**src/rtl/alu_muldiv.sv**
```systemverilog
// Iterative multiply/divide unit holding the HI/LO register pair.
// One bit per cycle in CALC, sign fix-up and HI/LO write in FIX, done pulse in DONE.
module alu_muldiv #(
  parameter int WIDTH = 32,
  parameter int OPW   = 5
) (
  input  logic             clk,
  input  logic             rst,
  input  logic             i_MD_start,
  input  logic [OPW-1:0]   i_MD_op,
  input  logic [WIDTH-1:0] i_MD_srcA,
  input  logic [WIDTH-1:0] i_MD_srcB,
  input  logic             i_MD_cancel,
  output logic [WIDTH-1:0] o_MD_hi,
  output logic [WIDTH-1:0] o_MD_lo,
  output logic             o_MD_busy,
  output logic             o_MD_done,
  output logic             o_MD_dz
);

  localparam int CW = $clog2(WIDTH);
  localparam logic [OPW-1:0] OP_MULT  = OPW'(14);
  localparam logic [OPW-1:0] OP_MULTU = OPW'(15);
  localparam logic [OPW-1:0] OP_DIV   = OPW'(16);
  localparam logic [OPW-1:0] OP_DIVU  = OPW'(17);
  localparam logic [OPW-1:0] OP_MTHI  = OPW'(18);
  localparam logic [OPW-1:0] OP_MTLO  = OPW'(19);

  typedef enum logic [1:0] {IDLE, CALC, FIX, DONE} state_t;

  state_t           r_state, w_state_next;
  logic [CW-1:0]    r_cnt;
  logic [WIDTH-1:0] r_hi, r_lo;
  logic [WIDTH-1:0] r_acc, r_q, r_opb, r_srca;
  logic             r_neg_a, r_neg_b, r_signed, r_div, r_bzero, r_dz;

  logic             w_is_md, w_in_signed, w_in_div;
  logic [WIDTH-1:0] w_mag_a, w_mag_b;
  logic [WIDTH:0]   w_add, w_shift;
  logic [WIDTH-1:0] w_sub, w_acc_next, w_q_next;
  logic             w_ge;
  logic [2*WIDTH-1:0] w_prod;
  logic [WIDTH-1:0] w_fix_hi, w_fix_lo;

  assign w_is_md     = (i_MD_op == OP_MULT) || (i_MD_op == OP_MULTU) ||
                       (i_MD_op == OP_DIV)  || (i_MD_op == OP_DIVU);
  assign w_in_signed = (i_MD_op == OP_MULT) || (i_MD_op == OP_DIV);
  assign w_in_div    = (i_MD_op == OP_DIV)  || (i_MD_op == OP_DIVU);
  assign w_mag_a = (w_in_signed && i_MD_srcA[WIDTH-1]) ? -i_MD_srcA : i_MD_srcA;
  assign w_mag_b = (w_in_signed && i_MD_srcB[WIDTH-1]) ? -i_MD_srcB : i_MD_srcB;

  // r_opb holds the multiplicand or divisor magnitude; r_q the multiplier or dividend.
  // The low WIDTH bits of the trial difference are exact whenever it is kept.
  always_comb begin
    w_add   = {1'b0, r_acc} + {1'b0, (r_q[0] ? r_opb : '0)};
    w_shift = {r_acc, r_q[WIDTH-1]};
    w_ge    = (w_shift >= {1'b0, r_opb});
    w_sub   = w_shift[WIDTH-1:0] - r_opb;
    if (r_div) begin
      w_acc_next = w_ge ? w_sub : w_shift[WIDTH-1:0];
      w_q_next   = {r_q[WIDTH-2:0], w_ge};
    end else begin
      w_acc_next = w_add[WIDTH:1];
      w_q_next   = {w_add[0], r_q[WIDTH-1:1]};
    end
  end

  always_comb begin
    w_prod   = (r_signed && (r_neg_a ^ r_neg_b)) ? -{r_acc, r_q} : {r_acc, r_q};
    w_fix_hi = w_prod[2*WIDTH-1:WIDTH];
    w_fix_lo = w_prod[WIDTH-1:0];
    if (r_div) begin
      if (r_bzero) begin
        w_fix_hi = r_srca;
        w_fix_lo = '1;
      end else begin
        w_fix_hi = (r_signed && r_neg_a) ? -r_acc : r_acc;
        w_fix_lo = (r_signed && (r_neg_a ^ r_neg_b)) ? -r_q : r_q;
      end
    end
  end

  always_ff @(posedge clk) begin
    if (rst) r_state <= IDLE;
    else     r_state <= w_state_next;
  end

  always_comb begin
    w_state_next = r_state;
    case (r_state)
      IDLE: if (i_MD_start && w_is_md) w_state_next = CALC;
      CALC: begin
        if (i_MD_cancel)                     w_state_next = IDLE;
        else if (r_cnt == CW'(WIDTH - 1))    w_state_next = FIX;
      end
      FIX:  w_state_next = i_MD_cancel ? IDLE : DONE;
      DONE: w_state_next = IDLE;
      default: w_state_next = IDLE;
    endcase
  end

  always_ff @(posedge clk) begin
    if (rst) begin
      r_hi     <= '0;
      r_lo     <= '0;
      r_acc    <= '0;
      r_q      <= '0;
      r_opb    <= '0;
      r_srca   <= '0;
      r_cnt    <= '0;
      r_neg_a  <= 1'b0;
      r_neg_b  <= 1'b0;
      r_signed <= 1'b0;
      r_div    <= 1'b0;
      r_bzero  <= 1'b0;
      r_dz     <= 1'b0;
    end else begin
      case (r_state)
        IDLE: if (i_MD_start) begin
          if (w_is_md) begin
            r_acc    <= '0;
            r_q      <= w_in_div ? w_mag_a : w_mag_b;
            r_opb    <= w_in_div ? w_mag_b : w_mag_a;
            r_srca   <= i_MD_srcA;
            r_neg_a  <= i_MD_srcA[WIDTH-1];
            r_neg_b  <= i_MD_srcB[WIDTH-1];
            r_signed <= w_in_signed;
            r_div    <= w_in_div;
            r_bzero  <= (i_MD_srcB == '0);
            r_cnt    <= '0;
            r_dz     <= 1'b0;
          end else if (i_MD_op == OP_MTHI) begin
            r_hi <= i_MD_srcA;
          end else if (i_MD_op == OP_MTLO) begin
            r_lo <= i_MD_srcA;
          end
        end
        CALC: begin
          r_acc <= w_acc_next;
          r_q   <= w_q_next;
          r_cnt <= r_cnt + CW'(1);
        end
        FIX: if (!i_MD_cancel) begin
          r_hi <= w_fix_hi;
          r_lo <= w_fix_lo;
          if (r_div) r_dz <= r_bzero;
        end
        default: ;
      endcase
    end
  end

  assign o_MD_hi   = r_hi;
  assign o_MD_lo   = r_lo;
  assign o_MD_busy = (r_state == CALC) || (r_state == FIX);
  assign o_MD_done = (r_state == DONE);
  assign o_MD_dz   = r_dz;

endmodule

```
**config.mk**
```make
export PLATFORM = asap7
export DESIGN_NAME = alu_muldiv
export DESIGN_NICKNAME = d
export VERILOG_FILES = /design/src/rtl/alu_muldiv.sv
export SDC_FILE = /design/constraint.sdc
export NUM_CORES = 1
export LEC_CHECK = 0
export BUFFER_PORTS_ARGS = -buffer_cell BUFx2_ASAP7_75t_R
export CAP_MARGIN = 20
export CORE_UTILIZATION = 35
export CORNER = BC
export CTS_BUF_LIST = BUFx2_ASAP7_75t_R BUFx4_ASAP7_75t_R BUFx8_ASAP7_75t_R
export CTS_CLUSTER_SIZE = 40
export DETAILED_ROUTE_END_ITERATION = 6
export PLACE_DENSITY_LB_ADDON = 0.25
export SLEW_MARGIN = 20
export SYNTH_ARGS = -nofsm -noshare
export SYNTH_HDL_FRONTEND = slang
export SYNTH_SLANG_ARGS = --single-unit
```
**constraint.sdc**
```tcl
# times in ps, capacitances in fF
create_clock -name clk -period 443 [get_ports clk]
set_input_delay 88.6 -clock clk [delete_from_list [all_inputs] [get_ports clk]]
set_output_delay 88.6 -clock clk [all_outputs]
set_load 1 [all_outputs]
```
## Word-level counts from Yosys, hierarchy flattened

Index checks and enable logic that the tools add are counted.

| cells by class | value |
|---|---|
| add/subtract/negate cells | 8 |
| magnitude comparators | 1 |
| equality and inequality tests | 20 |
| muxes and demuxes | 45 |
| bitwise logic cells | 1 |
| reduce and logical (&&, ||, !) cells | 21 |

Operator list:

| operator | number |
|---|---|
| two-way mux 32 bit | 27 |
| case mux 32 bit (2 select lines) | 4 |
| negation 32 bit | 4 |
| two-way mux 64 bit | 1 |
| negation 64 bit | 1 |
| adder 32 x 32 -> 33 bit | 1 |
| >= comparator 33 x 32 -> 1 bit | 1 |
| zero test 32 bit | 1 |
| subtractor 32 bit | 1 |
| == test 5 bit, second input constant | 5 |
| != test 2 bit, second input constant | 9 |
| == test 5 x 4 -> 1 bit, second input constant | 2 |
| two-way mux 5 bit | 2 |
| case mux 5 bit (2 select lines) | 1 |
| AND reduction 5 bit | 2 |
| two-way mux 2 bit | 4 |
| case mux 2 bit (4 select lines) | 1 |
| logical OR 1 bit | 6 |
| AND reduction 3 bit | 2 |
| AND reduction 6 bit | 1 |
| adder 5 x 1 -> 5 bit, second input constant | 1 |
| logical AND 1 bit | 5 |
| == test 2 bit, second input constant | 2 |
| two-way mux 1 bit | 4 |
| 7 further kinds | 8 |

| word-level totals | value |
|---|---|
| register bits after elaboration | 205 |
| input port bits | 73 |
| output and inout bits | 67 |
| word-level logic and storage cells | 110 |

## Depth between registers and ports, before layout

Gate-level depths: netlist of run 1.

| logic depth | value |
|---|---|
| depth in word-level cells | 8 |
| mapped depth | 18 |
| gate-level depth less buffers | 12 |

## Worst setup path after synthesis of run 1

OpenSTA, ideal clock, no wires.

| timing path | value |
|---|---|
| path type | register to register |
| from | register r_q[0] |
| to | register r_acc[29] |
| setup time | 15.1 ps |
| arrival time | 419.2 ps |
| setup slack | 8.7 ps |
| cell stages (with the launch flop) | 19 |
| path buffers | 6 |
| cells stage by stage | DFFHQNx1 -> BUFx3 -> BUFx2 -> BUFx2 -> BUFx2 -> BUFx3 -> BUFx2 -> OR2x2 -> FAx1 -> INVx1 -> OA21x2 -> OR3x1 -> AO21x1 -> AOI221x1 -> AO221x1 -> OA21x2 -> AO221x1 -> AO32x1 -> AO21x1 |

| between the ends | value |
|---|---|
| longest elaborated chain between the ends | 4 |

RTL lines:

| what | line | source |
|---|---|---|
| start, declared | 34 | `logic [WIDTH-1:0] r_acc, r_q, r_opb, r_srca;` |
| start signal, assigned | 122 | `r_q <= w_in_div ? w_mag_a : w_mag_b;` |
| start signal, assigned | 140 | `r_q <= w_q_next;` |
| two-way mux 32 bit | 55 | `w_add = {1'b0, r_acc} + {1'b0, (r_q[0] ? r_opb : '0)};` |
| adder 32 x 32 -> 33 bit | 55 |  |
| two-way mux 32 bit | 59 | `if (r_div) begin` |
| case mux 32 bit (2 select lines) | 118 | `case (r_state)` |
| end signal, assigned | 139 | `r_acc <= w_acc_next;` |
| end, declared | 34 |  |

Every way passes these cells.
A chain may end at the register's enable or synchronous reset.

## Final worst setup path of run 1

| timing path | value |
|---|---|
| from | register r_q[0] |
| to | register r_acc[28] |

The elaborated chain is that of the path after synthesis.

==> impl_metrics.csv, run 1 <==
group,metric,value,unit
synthesis,warnings_from_yosys,1,
power,leakagePower,244,nW
timing,tightest_slew,243,ps
synthesis,netlist_area,312,sq um
floorplanning,floorplan.core_area,885,sq um
synthesis,syn_nets,2735,
worst_setup_path,end_kind,"register",
power,share_comb_of_total_power,42.4,%
final_layout,layout_commonest_cell,"AO21x1_ASAP7_75t_R",
final_layout,multi_input_area,227,sq um
timing,timing.final.max_slew_violations,0,
floorplanning,die_h,31.9,um
power,internal_power,1.70,mW
synthesis,synthDistinctLibCells,44,
route,route.antenna.remaining_nets,0,
grt,grt_first_pass_wirelength,15000,um
final_layout,antenna_diodes,0,
final_layout,filler_cell_count,4390,
timing,skew,4.41,ps
route,dr.pass1.iters,6,
worst_setup_path,crit_arrival,480,ps
clock_network,clock_sinks,204,
timing,max_freq,2400,MHz
placed_design,placement.io_buffers,139,
floorplanning,io-pin-count,140,
route,detail_route.wl_per_cell,3.61,um
grt,grt_remaining_overflow,0,
power,reg_power_share,31.4,%
clock_network,later_pin_clock_latency_in_the_skew_report,68,ps
synthesis,synth_largest_type_area_fraction,19.1,%
grt,grt_start_max_net_pins,105,
grt,grtUsagem4,2.60,%
clock_network,clkSlewWorstSetupHoldPaths,12,ps
worst_hold_path,worstHoldPathType,"reg2reg",
worst_hold_path,timing.hold.worst_path_depth,1,
clock_network,cts.htree.levels,1,
synthesis,syn-instance-count,2660,
timing,finalHoldViolations,0,
worst_setup_path,cp_cell_sequence,"BUFx6f, BUFx6f, NOR2x1, XNOR2x2, AO32x1, OAI22x1, OR4x1, OA211x2, OAI21x1, AO21x1, OR5x1, OA211x2",
power,power_switching_share,34.9,%
placed_design,gpl.final_weighted_congestion,0.622,
synthesis,yosysSeqAreaShare,19.1,%
final_layout,layout.area.seq,59.5,sq um
synthesis,synth_area_leader_cell,"DFFHQNx1_ASAP7_75t_R",
timing,layout_worst_path_cycle_share,94.1,%
final_layout,layout.cells.most_common_list,"AO21x1_ASAP7_75t_R (263), XNOR2x2_ASAP7_75t_R (241), DFFHQNx1_ASAP7_75t_R (202)",
timing,setup_viol_count_final,0,
placed_design,dp_hpwl,8240,um
timing,layout_min_cycle_time,417,ps
worst_setup_path,path_class,"reg2reg",
clock_network,holdBufCountCts,0,
final_layout,nets_finish,2755,
timing,rsz0062_at_grt,"no",
worst_setup_path,worstRegToRegCells,12,
route,drt-total-wl,10700,um
route,via_density,9.16,
power,ir_drop,2.74,mV
worst_setup_path,critical_path.slowest_cell,"DFFHQNx2_ASAP7_75t_R",
grt,gr-usage-all-layers,12.3,%
route,detail_route.iter0.violations,603,
floorplanning,fp.dieArea,1020,sq um
final_layout,syn2layout_area_growth,5.22,%
floorplanning,initial_standard_cell_utilization_of_the_core,35.3,%
grt,groute.layer.m2.usage,28.6,%
route,route.m3.wl,5250,um
route,detail_route.wirelength.m2,3890,um
clock_network,cts-root-buf,"BUFx8_ASAP7_75t_R",
floorplanning,floorplan.rows,110,
route,drcViolationCount,0,
floorplanning,die_width,31.9,um
worst_setup_path,timing.critical_path.required,506,ps
power,powerDensity,7960,nW/um^2
placed_design,post-place-cells,2926,
final_layout,postLayoutCoreUtil,37.1,%
clock_network,post_cts_setup_driven_buffer_insertion_count,0,
clock_network,cts.repair.resized,0,
worst_setup_path,setup.worst_path.start_class,"register",
grt,busiest_layer,"M2",
timing,setup_total_negative_slack,0,ps
synthesis,ys_seq_elements,204,
route,dr_total_vias,27300,
synthesis,netlist_top_cells_area,"DFFHQNx1_ASAP7_75t_R (19%), XNOR2x2_ASAP7_75t_R (12%), AO21x1_ASAP7_75t_R (7.4%), OA211x2_ASAP7_75t_R (6.1%), AND2x2_ASAP7_75t_R (5.5%)",
timing,timing.slew.headroom,24.0,%
route,route.m4.wl,1200,um
worst_setup_path,critical-path-max-stage-delay,56,ps
worst_setup_path,timing.critical_path.fanout_max,57,
final_layout,drive_above_1_share,44.8,%
final_layout,final-instance-count-excl-fill,2977,
clock_network,numCtsBuffers,28,
grt,first_global_vias,23200,
power,net-switching-power,912,uW
synthesis,synthesis.area_per_instance,0.117,sq um
status,status,"finished clean",
timing,smallest_hold_slack,35.5,ps
grt,grtUsagem3,25.4,%
run,cap_viol_max_count,0,
power,clkPwrFrac,26.2,%
clock_network,cts-root-to-sink-buffers,3,
clock_network,tritoncts,"built",
stage by stage:
step | area [sq um] | setup slack (ps) | power, mW
floorplan | 312 | 8.66 | 1.76
global placement | 321 | 49.8 | 1.93
detailed placement | 321 | 46.9 | 1.93
CTS | 328 | 74.3 | 2.60
global route | 328 | 20.0 | 2.67
finish | 328 | 26.3 | 2.62
state kept, by name (all words and copies together), names as in the netlist, 2 cells and up:
| signal | count |
|---|---|
| r_cnt | 5 |
| r_state | 2 |
| r_opb | 32 |
| o_MD_lo | 32 |
| r_q | 32 |
| r_acc | 32 |
| r_srca | 32 |
| o_MD_hi | 32 |
logic make-up (layout without fill, tap and decap cells):
group / Yosys count / count (layout) / synth area share (%)
AOI/OAI and AO/OA: 860 / 860 / 31.9
adders and majority gates: 29 / 29 / 1.27
buffers and inverters: 421 / 462 / 8.11
xor gates and xnor gates: 276 / 276 / 14.2
DFF: 204 / 204 / 19.1
and+or+nand+nor: 870 / 870 / 25.5
cells in the mapped netlist (all sizes together):
library cell / number
OAI22: 16
AOI211: 19
OR4: 29
AO31: 10
NOR3: 8
BUF: 232
OAI21: 46
AO211: 2
OR5: 9
OA31: 11
AND4: 60
AOI22: 1
OA22: 2
OA21: 121
AO222: 6
XOR2: 34
OR3: 94
OA33: 1
OR2: 79
AO32: 43
XNOR2: 242
AO221: 44
NAND2: 139
NOR2: 133
FA: 2
MAJ: 27
OA211: 163
AOI21: 48
INV: 189
OA222: 36
AND2: 196
AO22: 23
AND5: 18
DFFHQN: 204
AND3: 97
NAND3: 8
AOI221: 5
AO21: 263
power groups by stage:
stage / clock [mW] / combinational [mW] / sequential, mW
finish: 0.686 / 1.11 / 0.821
global route: 0.715 / 1.13 / 0.822
CTS: 0.689 / 1.09 / 0.820
detailed placement: 0 / 1.09 / 0.840
global placement: 0 / 1.09 / 0.840
floorplan: 0 / 0.948 / 0.812
final timing paths:
path                     end  slack, ps  startpoint
setup / recovery   r_acc[28]         26      r_q[0]
hold / removal    o_MD_hi[6]         35  o_MD_hi[6]
setup reg to reg   r_acc[28]         26      r_q[0]
hold reg to reg   o_MD_hi[6]         35  o_MD_hi[6]
metal layers:
metal | up-vias | share of wire [%]
M7 | - | 0
M1 | 9526 | -
M3 | 2214 | 49
M6 | 0 | 0.019
M5 | 2 | 3.8
M4 | 267 | 11
M2 | 15300 | 36
critical path: cells and delay by family, from the launching register on:
kind | cells | cell delay, ps
DFF | 1 | 56
xor gates and xnor gates | 1 | 27
and+or+nand+nor | 3 | 61
AOI/OAI and AO/OA | 6 | 132
buffers and inverters | 2 | 70
layout make-up:
class	count	share of cell area (%)
Multi-Input combinational cell	2035	69.2
Sequential cell	204	18.1
Timing Repair Buffer	222	5.44
Inverter	189	2.53
Tap cell	276	2.45
Clock buffer	43	2.07
Clock inverter	8	0.160
No activity file was read; power rests on OpenSTA's default activity.
==> run 2, diff against run 1 <==
Settings changed: CORE_MARGIN set to 0.5, CTS_BUF_LIST BUFx2_ASAP7_75t_R BUFx4_ASAP7_75t_R BUFx8_ASAP7_75t_R to BUFx16f_ASAP7_75t_R.
==> impl_metrics.csv, run 2 (synthesis gave the netlist of run 1 again) <==
group,metric,value,unit
worst_setup_path,end_kind,"register",
route,drt-total-wl,10700,um
worst_setup_path,timing.critical_path.required,495,ps
timing,setup_viol_count_final,0,
route,dr.pass1.iters,5,
route,route.antenna.remaining_nets,0,
timing,setup_total_negative_slack,0,ps
timing,finalHoldViolations,0,
placed_design,dp_hpwl,8200,um
worst_setup_path,worstRegToRegCells,11,
worst_setup_path,timing.critical_path.fanout_max,71,
clock_network,clkSlewWorstSetupHoldPaths,13,ps
timing,finalWorstSetupSlack,61.4,ps
floorplanning,die_width,30.9,um
grt,grt_remaining_overflow,0,
clock_network,tritoncts,"built",
worst_setup_path,critical-path-max-stage-delay,61,ps
clock_network,holdBufCountCts,0,
worst_setup_path,critical_path.slowest_cell,"DFFHQNx2_ASAP7_75t_R",
grt,grt_start_max_net_pins,79,
power,leakagePower,242,nW
placed_design,gpl.final_weighted_congestion,0.615,
final_layout,postLayoutCoreUtil,36.9,%
grt,gr-usage-all-layers,12.9,%
grt,grt_first_pass_wirelength,14900,um
timing,tightest_slew,214,ps
worst_setup_path,cp_cell_sequence,"BUFx24, NOR2x1, XNOR2x2, AO32x1, AOI21x1, AOI221x1, AO221x1, OA21x2, AO221x1, AO32x1, AO21x1",
clock_network,later_pin_clock_latency_in_the_skew_report,61,ps
route,detail_route.iter0.violations,744,
timing,layout_min_cycle_time,382,ps
timing,timing.slew.headroom,33.1,%
final_layout,layout_commonest_cell,"AO21x1_ASAP7_75t_R",
clock_network,post_cts_setup_driven_buffer_insertion_count,0,
placed_design,dpl-instance-area,321,sq um
worst_setup_path,crit_arrival,434,ps
clock_network,cts-root-buf,"BUFx16f_ASAP7_75t_R",
power,ir_drop,3.37,mV
final_layout,syn2layout_area_growth,4.54,%
floorplanning,fp.dieArea,953,sq um
timing,rsz0062_at_grt,"no",
route,drcViolationCount,0,
status,status,"finished clean",
floorplanning,initial_standard_cell_utilization_of_the_core,35.3,%
worst_setup_path,path_class,"reg2reg",
floorplanning,floorplan.core_area,885,sq um
placed_design,placement.setup.worst_slack,45.1,ps
route,detail_route.wl_per_cell,3.62,um
timing,skew,8.61,ps
final_layout,antenna_diodes,0,
final_layout,layout.cells.most_common_list,"AO21x1_ASAP7_75t_R (263), XNOR2x2_ASAP7_75t_R (241), DFFHQNx1_ASAP7_75t_R (202)",
placed_design,placement.io_buffers,139,
floorplanning,floorplan.rows,110,
timing,timing.final.max_slew_violations,0,
floorplanning,io-pin-count,140,
floorplanning,die_h,30.9,um
worst_setup_path,setup.worst_path.start_class,"register",
timing,layout_worst_path_cycle_share,86.1,%
worst_hold_path,worstHoldPathType,"reg2reg",
final_layout,nets_finish,2735,
grt,first_global_vias,22800,
route,via_density,9.22,
final_layout,drive_above_1_share,44.0,%
clock_network,clock_sinks,204,
route,dr_total_vias,27100,
worst_hold_path,timing.hold.worst_path_depth,1,
timing,max_freq,2620,MHz
power,powerDensity,7770,nW/um^2
final_layout,postLayoutCellArea,326,sq um
clock_network,numCtsBuffers,14,
clock_network,cts.repair.resized,0,
clock_network,cts.htree.levels,1,
clock_network,cts-root-to-sink-buffers,3,
run,cap_viol_max_count,0,
==> run 2: path summary, 6_finish.rpt <==
| check | from | to | slack (ps) |
|---|---|---|---|
| worst min-delay path | o_MD_hi[24] | o_MD_hi[24] | 36 |
| worst max register to register | r_q[0] | r_acc[29] | 61 |
| worst max-delay path | r_q[0] | r_acc[29] | 61 |
| worst min register to register | o_MD_hi[24] | o_MD_hi[24] | 36 |
==> run 2: stage by stage <==
| stage | total power [mW] | instances | hold WS (ps) |
|---|---|---|---|
| floorplan | 1.76 | 2660 | 34.0 |
| global placement | 1.93 | 2920 | 35.0 |
| detailed placement | 1.93 | 2920 | 35.5 |
| CTS | 2.52 | 2944 | 35.8 |
| global route | 2.58 | 2944 | 37.0 |
| finish | 2.54 | 2944 | 35.8 |
==> run 2: area by class of cell <==
class	instances	area, sq um
sequential	204	59.5
inverter	189	8.30
multi-input combinational	2035	227
tap	276	8.05
fill	4293	559
clock buffer	14	4.49
clock inverter	10	1.24
timing repair buffer	216	17.3
==> run 2: layer usage <==
layer / share of wire, % / wire (um) / track usage (%)
M2: 37 / 3930 / 30.0
M3: 49 / 5230 / 26.6
M4: 11 / 1160 / 2.95
M5: 3.3 / 347 / 2.74
M6: 0.047 / 5 / 0
M7: 0 / 0 / 0
==> run 2: power breakdown <==
group / leakage, nW / total, mW / internal (mW) / switching [mW]
combinational: 204 / 1.10 / 0.549 / 0.553
sequential: 33.6 / 0.826 / 0.760 / 0.0659
clock: 5.21 / 0.607 / 0.303 / 0.304
==> run 2: critical path: cells and delay by family (launching register included) <==
family	cells	cell delay (ps)
DFF	1	61
and+or+nand+nor	1	25
AOI/OAI and AO/OA	8	195
buffers and inverters	1	33
xor gates and xnor gates	1	30
==> run 3, diff against run 2 <==
Settings changed: CELL_PAD_IN_SITES_DETAIL_PLACEMENT set to 0, CELL_PAD_IN_SITES_GLOBAL_PLACEMENT set to 1.
==> impl_metrics.csv, run 3 (synthesis gave the netlist of run 1 again) <==
group,metric,value,unit
worst_setup_path,reg2reg_to,"r_acc[29]",
final_layout,drive_above_1_share,44.1,%
final_layout,syn2layout_area_growth,4.69,%
timing,finalHoldViolations,0,
worst_setup_path,timing.critical_path.required,497,ps
timing,skew,5.75,ps
floorplanning,io-pin-count,140,
power,total_power,2.54,mW
timing,layout_worst_path_cycle_share,83.7,%
timing,rsz0062_at_grt,"no",
timing,setup_total_negative_slack,0,ps
clock_network,holdBufCountCts,0,
final_layout,filler_cell_count,4449,
final_layout,final-instance-count-excl-fill,2954,
worst_hold_path,timing.hold.worst_path_depth,1,
final_layout,postLayoutCoreUtil,36.9,%
grt,grt_remaining_overflow,0,
worst_setup_path,regToRegSetupSlack,72,ps
placed_design,dp_hpwl,8490,um
clock_network,cts-root-buf,"BUFx16f_ASAP7_75t_R",
status,status,"finished clean",
clock_network,clock_sinks,204,
worst_setup_path,timing.rr.start,"r_q[0]",
final_layout,antenna_diodes,0,
worst_hold_path,hold_path.startpoint,"o_MD_hi[21]",
final_layout,layout_commonest_cell,"AO21x1_ASAP7_75t_R",
grt,grt_first_pass_wirelength,15200,um
worst_setup_path,timing.critical_path.fanout_max,36,
floorplanning,fp.dieArea,953,sq um
floorplanning,die_width,30.9,um
grt,gr-usage-all-layers,13.2,%
clock_network,tritoncts,"built",
clock_network,cts.htree.levels,1,
floorplanning,initial_standard_cell_utilization_of_the_core,35.3,%
final_layout,nets_finish,2745,
placed_design,gpl.final_weighted_congestion,0.625,
power,leakagePower,243,nW
route,drcViolationCount,0,
clock_network,clkSlewWorstSetupHoldPaths,17,ps
worst_hold_path,worstHoldPathType,"reg2reg",
worst_setup_path,crit_arrival,425,ps
timing,layout_min_cycle_time,371,ps
placed_design,post-place-cells,2930,
clock_network,cts-root-to-sink-buffers,3,
placed_design,placement.io_buffers,139,
grt,grt_start_max_net_pins,61,
clock_network,later_pin_clock_latency_in_the_skew_report,57,ps
clock_network,numCtsBuffers,14,
timing,setup_viol_count_final,0,
route,detail_route.iter0.violations,672,
route,via_density,9.06,
floorplanning,die_h,30.9,um
clock_network,post_cts_setup_driven_buffer_insertion_count,0,
route,detail_route.wl_per_cell,3.71,um
clock_network,cts.repair.resized,0,
route,drt-total-wl,11000,um
route,dr.pass1.iters,4,
route,route.antenna.remaining_nets,0,
timing,timing.final.max_slew_violations,0,
worst_hold_path,hold_end,"o_MD_hi[21]",
power,powerDensity,7770,nW/um^2
final_layout,layout.cells.most_common_list,"AO21x1_ASAP7_75t_R (263), XNOR2x2_ASAP7_75t_R (241), DFFHQNx1_ASAP7_75t_R (202)",
route,dr_total_vias,26800,
power,ir_drop,2.77,mV
worst_setup_path,end_kind,"register",
floorplanning,floorplan.rows,110,
run,cap_viol_max_count,0,
timing,timing.slew.headroom,51.0,%
worst_setup_path,path_class,"reg2reg",
timing,max_freq,2700,MHz
floorplanning,floorplan.core_area,885,sq um
timing,tightest_slew,157,ps
worst_setup_path,worstRegToRegCells,11,
worst_setup_path,setup.worst_path.start_class,"register",
grt,first_global_vias,22800,
-- run 3: where the power goes --
group / total [mW] / switching, mW / leakage (nW) / internal, mW
Sequential: 0.825 / 0.0644 / 33.6 / 0.760
Combinational: 1.11 / 0.560 / 204 / 0.548
Clock: 0.605 / 0.288 / 5.26 / 0.318
-- run 3: how the worst max path moves through the flow --
stage,from,endpoint,slack (ps),depth (start not counted)
after floorplan,r_q[0],r_acc[29],9,18
after global placement,i_MD_srcB[3],r_opb[30],48,11
after detailed placement,i_MD_srcB[3],r_opb[30],45,11
after CTS,r_q[0],r_acc[29],78,12
after global routing,r_q[0],o_MD_hi[21],67,10
final,r_q[0],r_acc[29],72,11
-- run 3: layout make-up --
type                    count  area, sq um  share of cell area [%]
well taps                 276         8.05                    2.46
clock inverters             9        0.758                   0.232
clock buffers              15         4.81                    1.47
inverters                 189         8.30                    2.54
flip-flops and latches    204         59.5                    18.2
repair buffers            226         18.0                    5.50
multi-input cells        2035          227                    69.6
-- run 3: worst max-delay path: stages (launching register included) --
cell and delay (ps):
DFFHQNx2_ASAP7_75t_R 69, BUFx6f_ASAP7_75t_R 29, NOR2x1_ASAP7_75t_R 23, XNOR2x2_ASAP7_75t_R 29
AO32x1_ASAP7_75t_R 27, AOI21x1_ASAP7_75t_R 18, AOI221x1_ASAP7_75t_R 24, AO221x1_ASAP7_75t_R 39
OA21x2_ASAP7_75t_R 27, AO221x1_ASAP7_75t_R 23, AO32x1_ASAP7_75t_R 22, AO21x1_ASAP7_75t_R 16
-- run 3: per-layer routing --
metal  GRT usage (%)  share of wire, %  wire [um]  vias up
M7                 0                 0          0        -
M5              2.91               3.4        369        2
M2              31.4                39       4220    15200
M3              27.0                49       5320     1866
M6                 0             0.027          3        0
M4              2.74               9.5       1050      213
M1                 -                 -          -     9494
-- run 3: per-stage QoR --
stage          hold WS [ps]  instance area [sq um]  worst slack, ps
2_1_floorplan          34.0                    312             8.66
3_3_place_gp           35.0                    321             48.4
3_5_place_dp           35.2                    321             45.0
4_1_cts                35.5                    327             77.9
5_1_grt                35.9                    327             67.4
6_report               35.5                    327             72.1
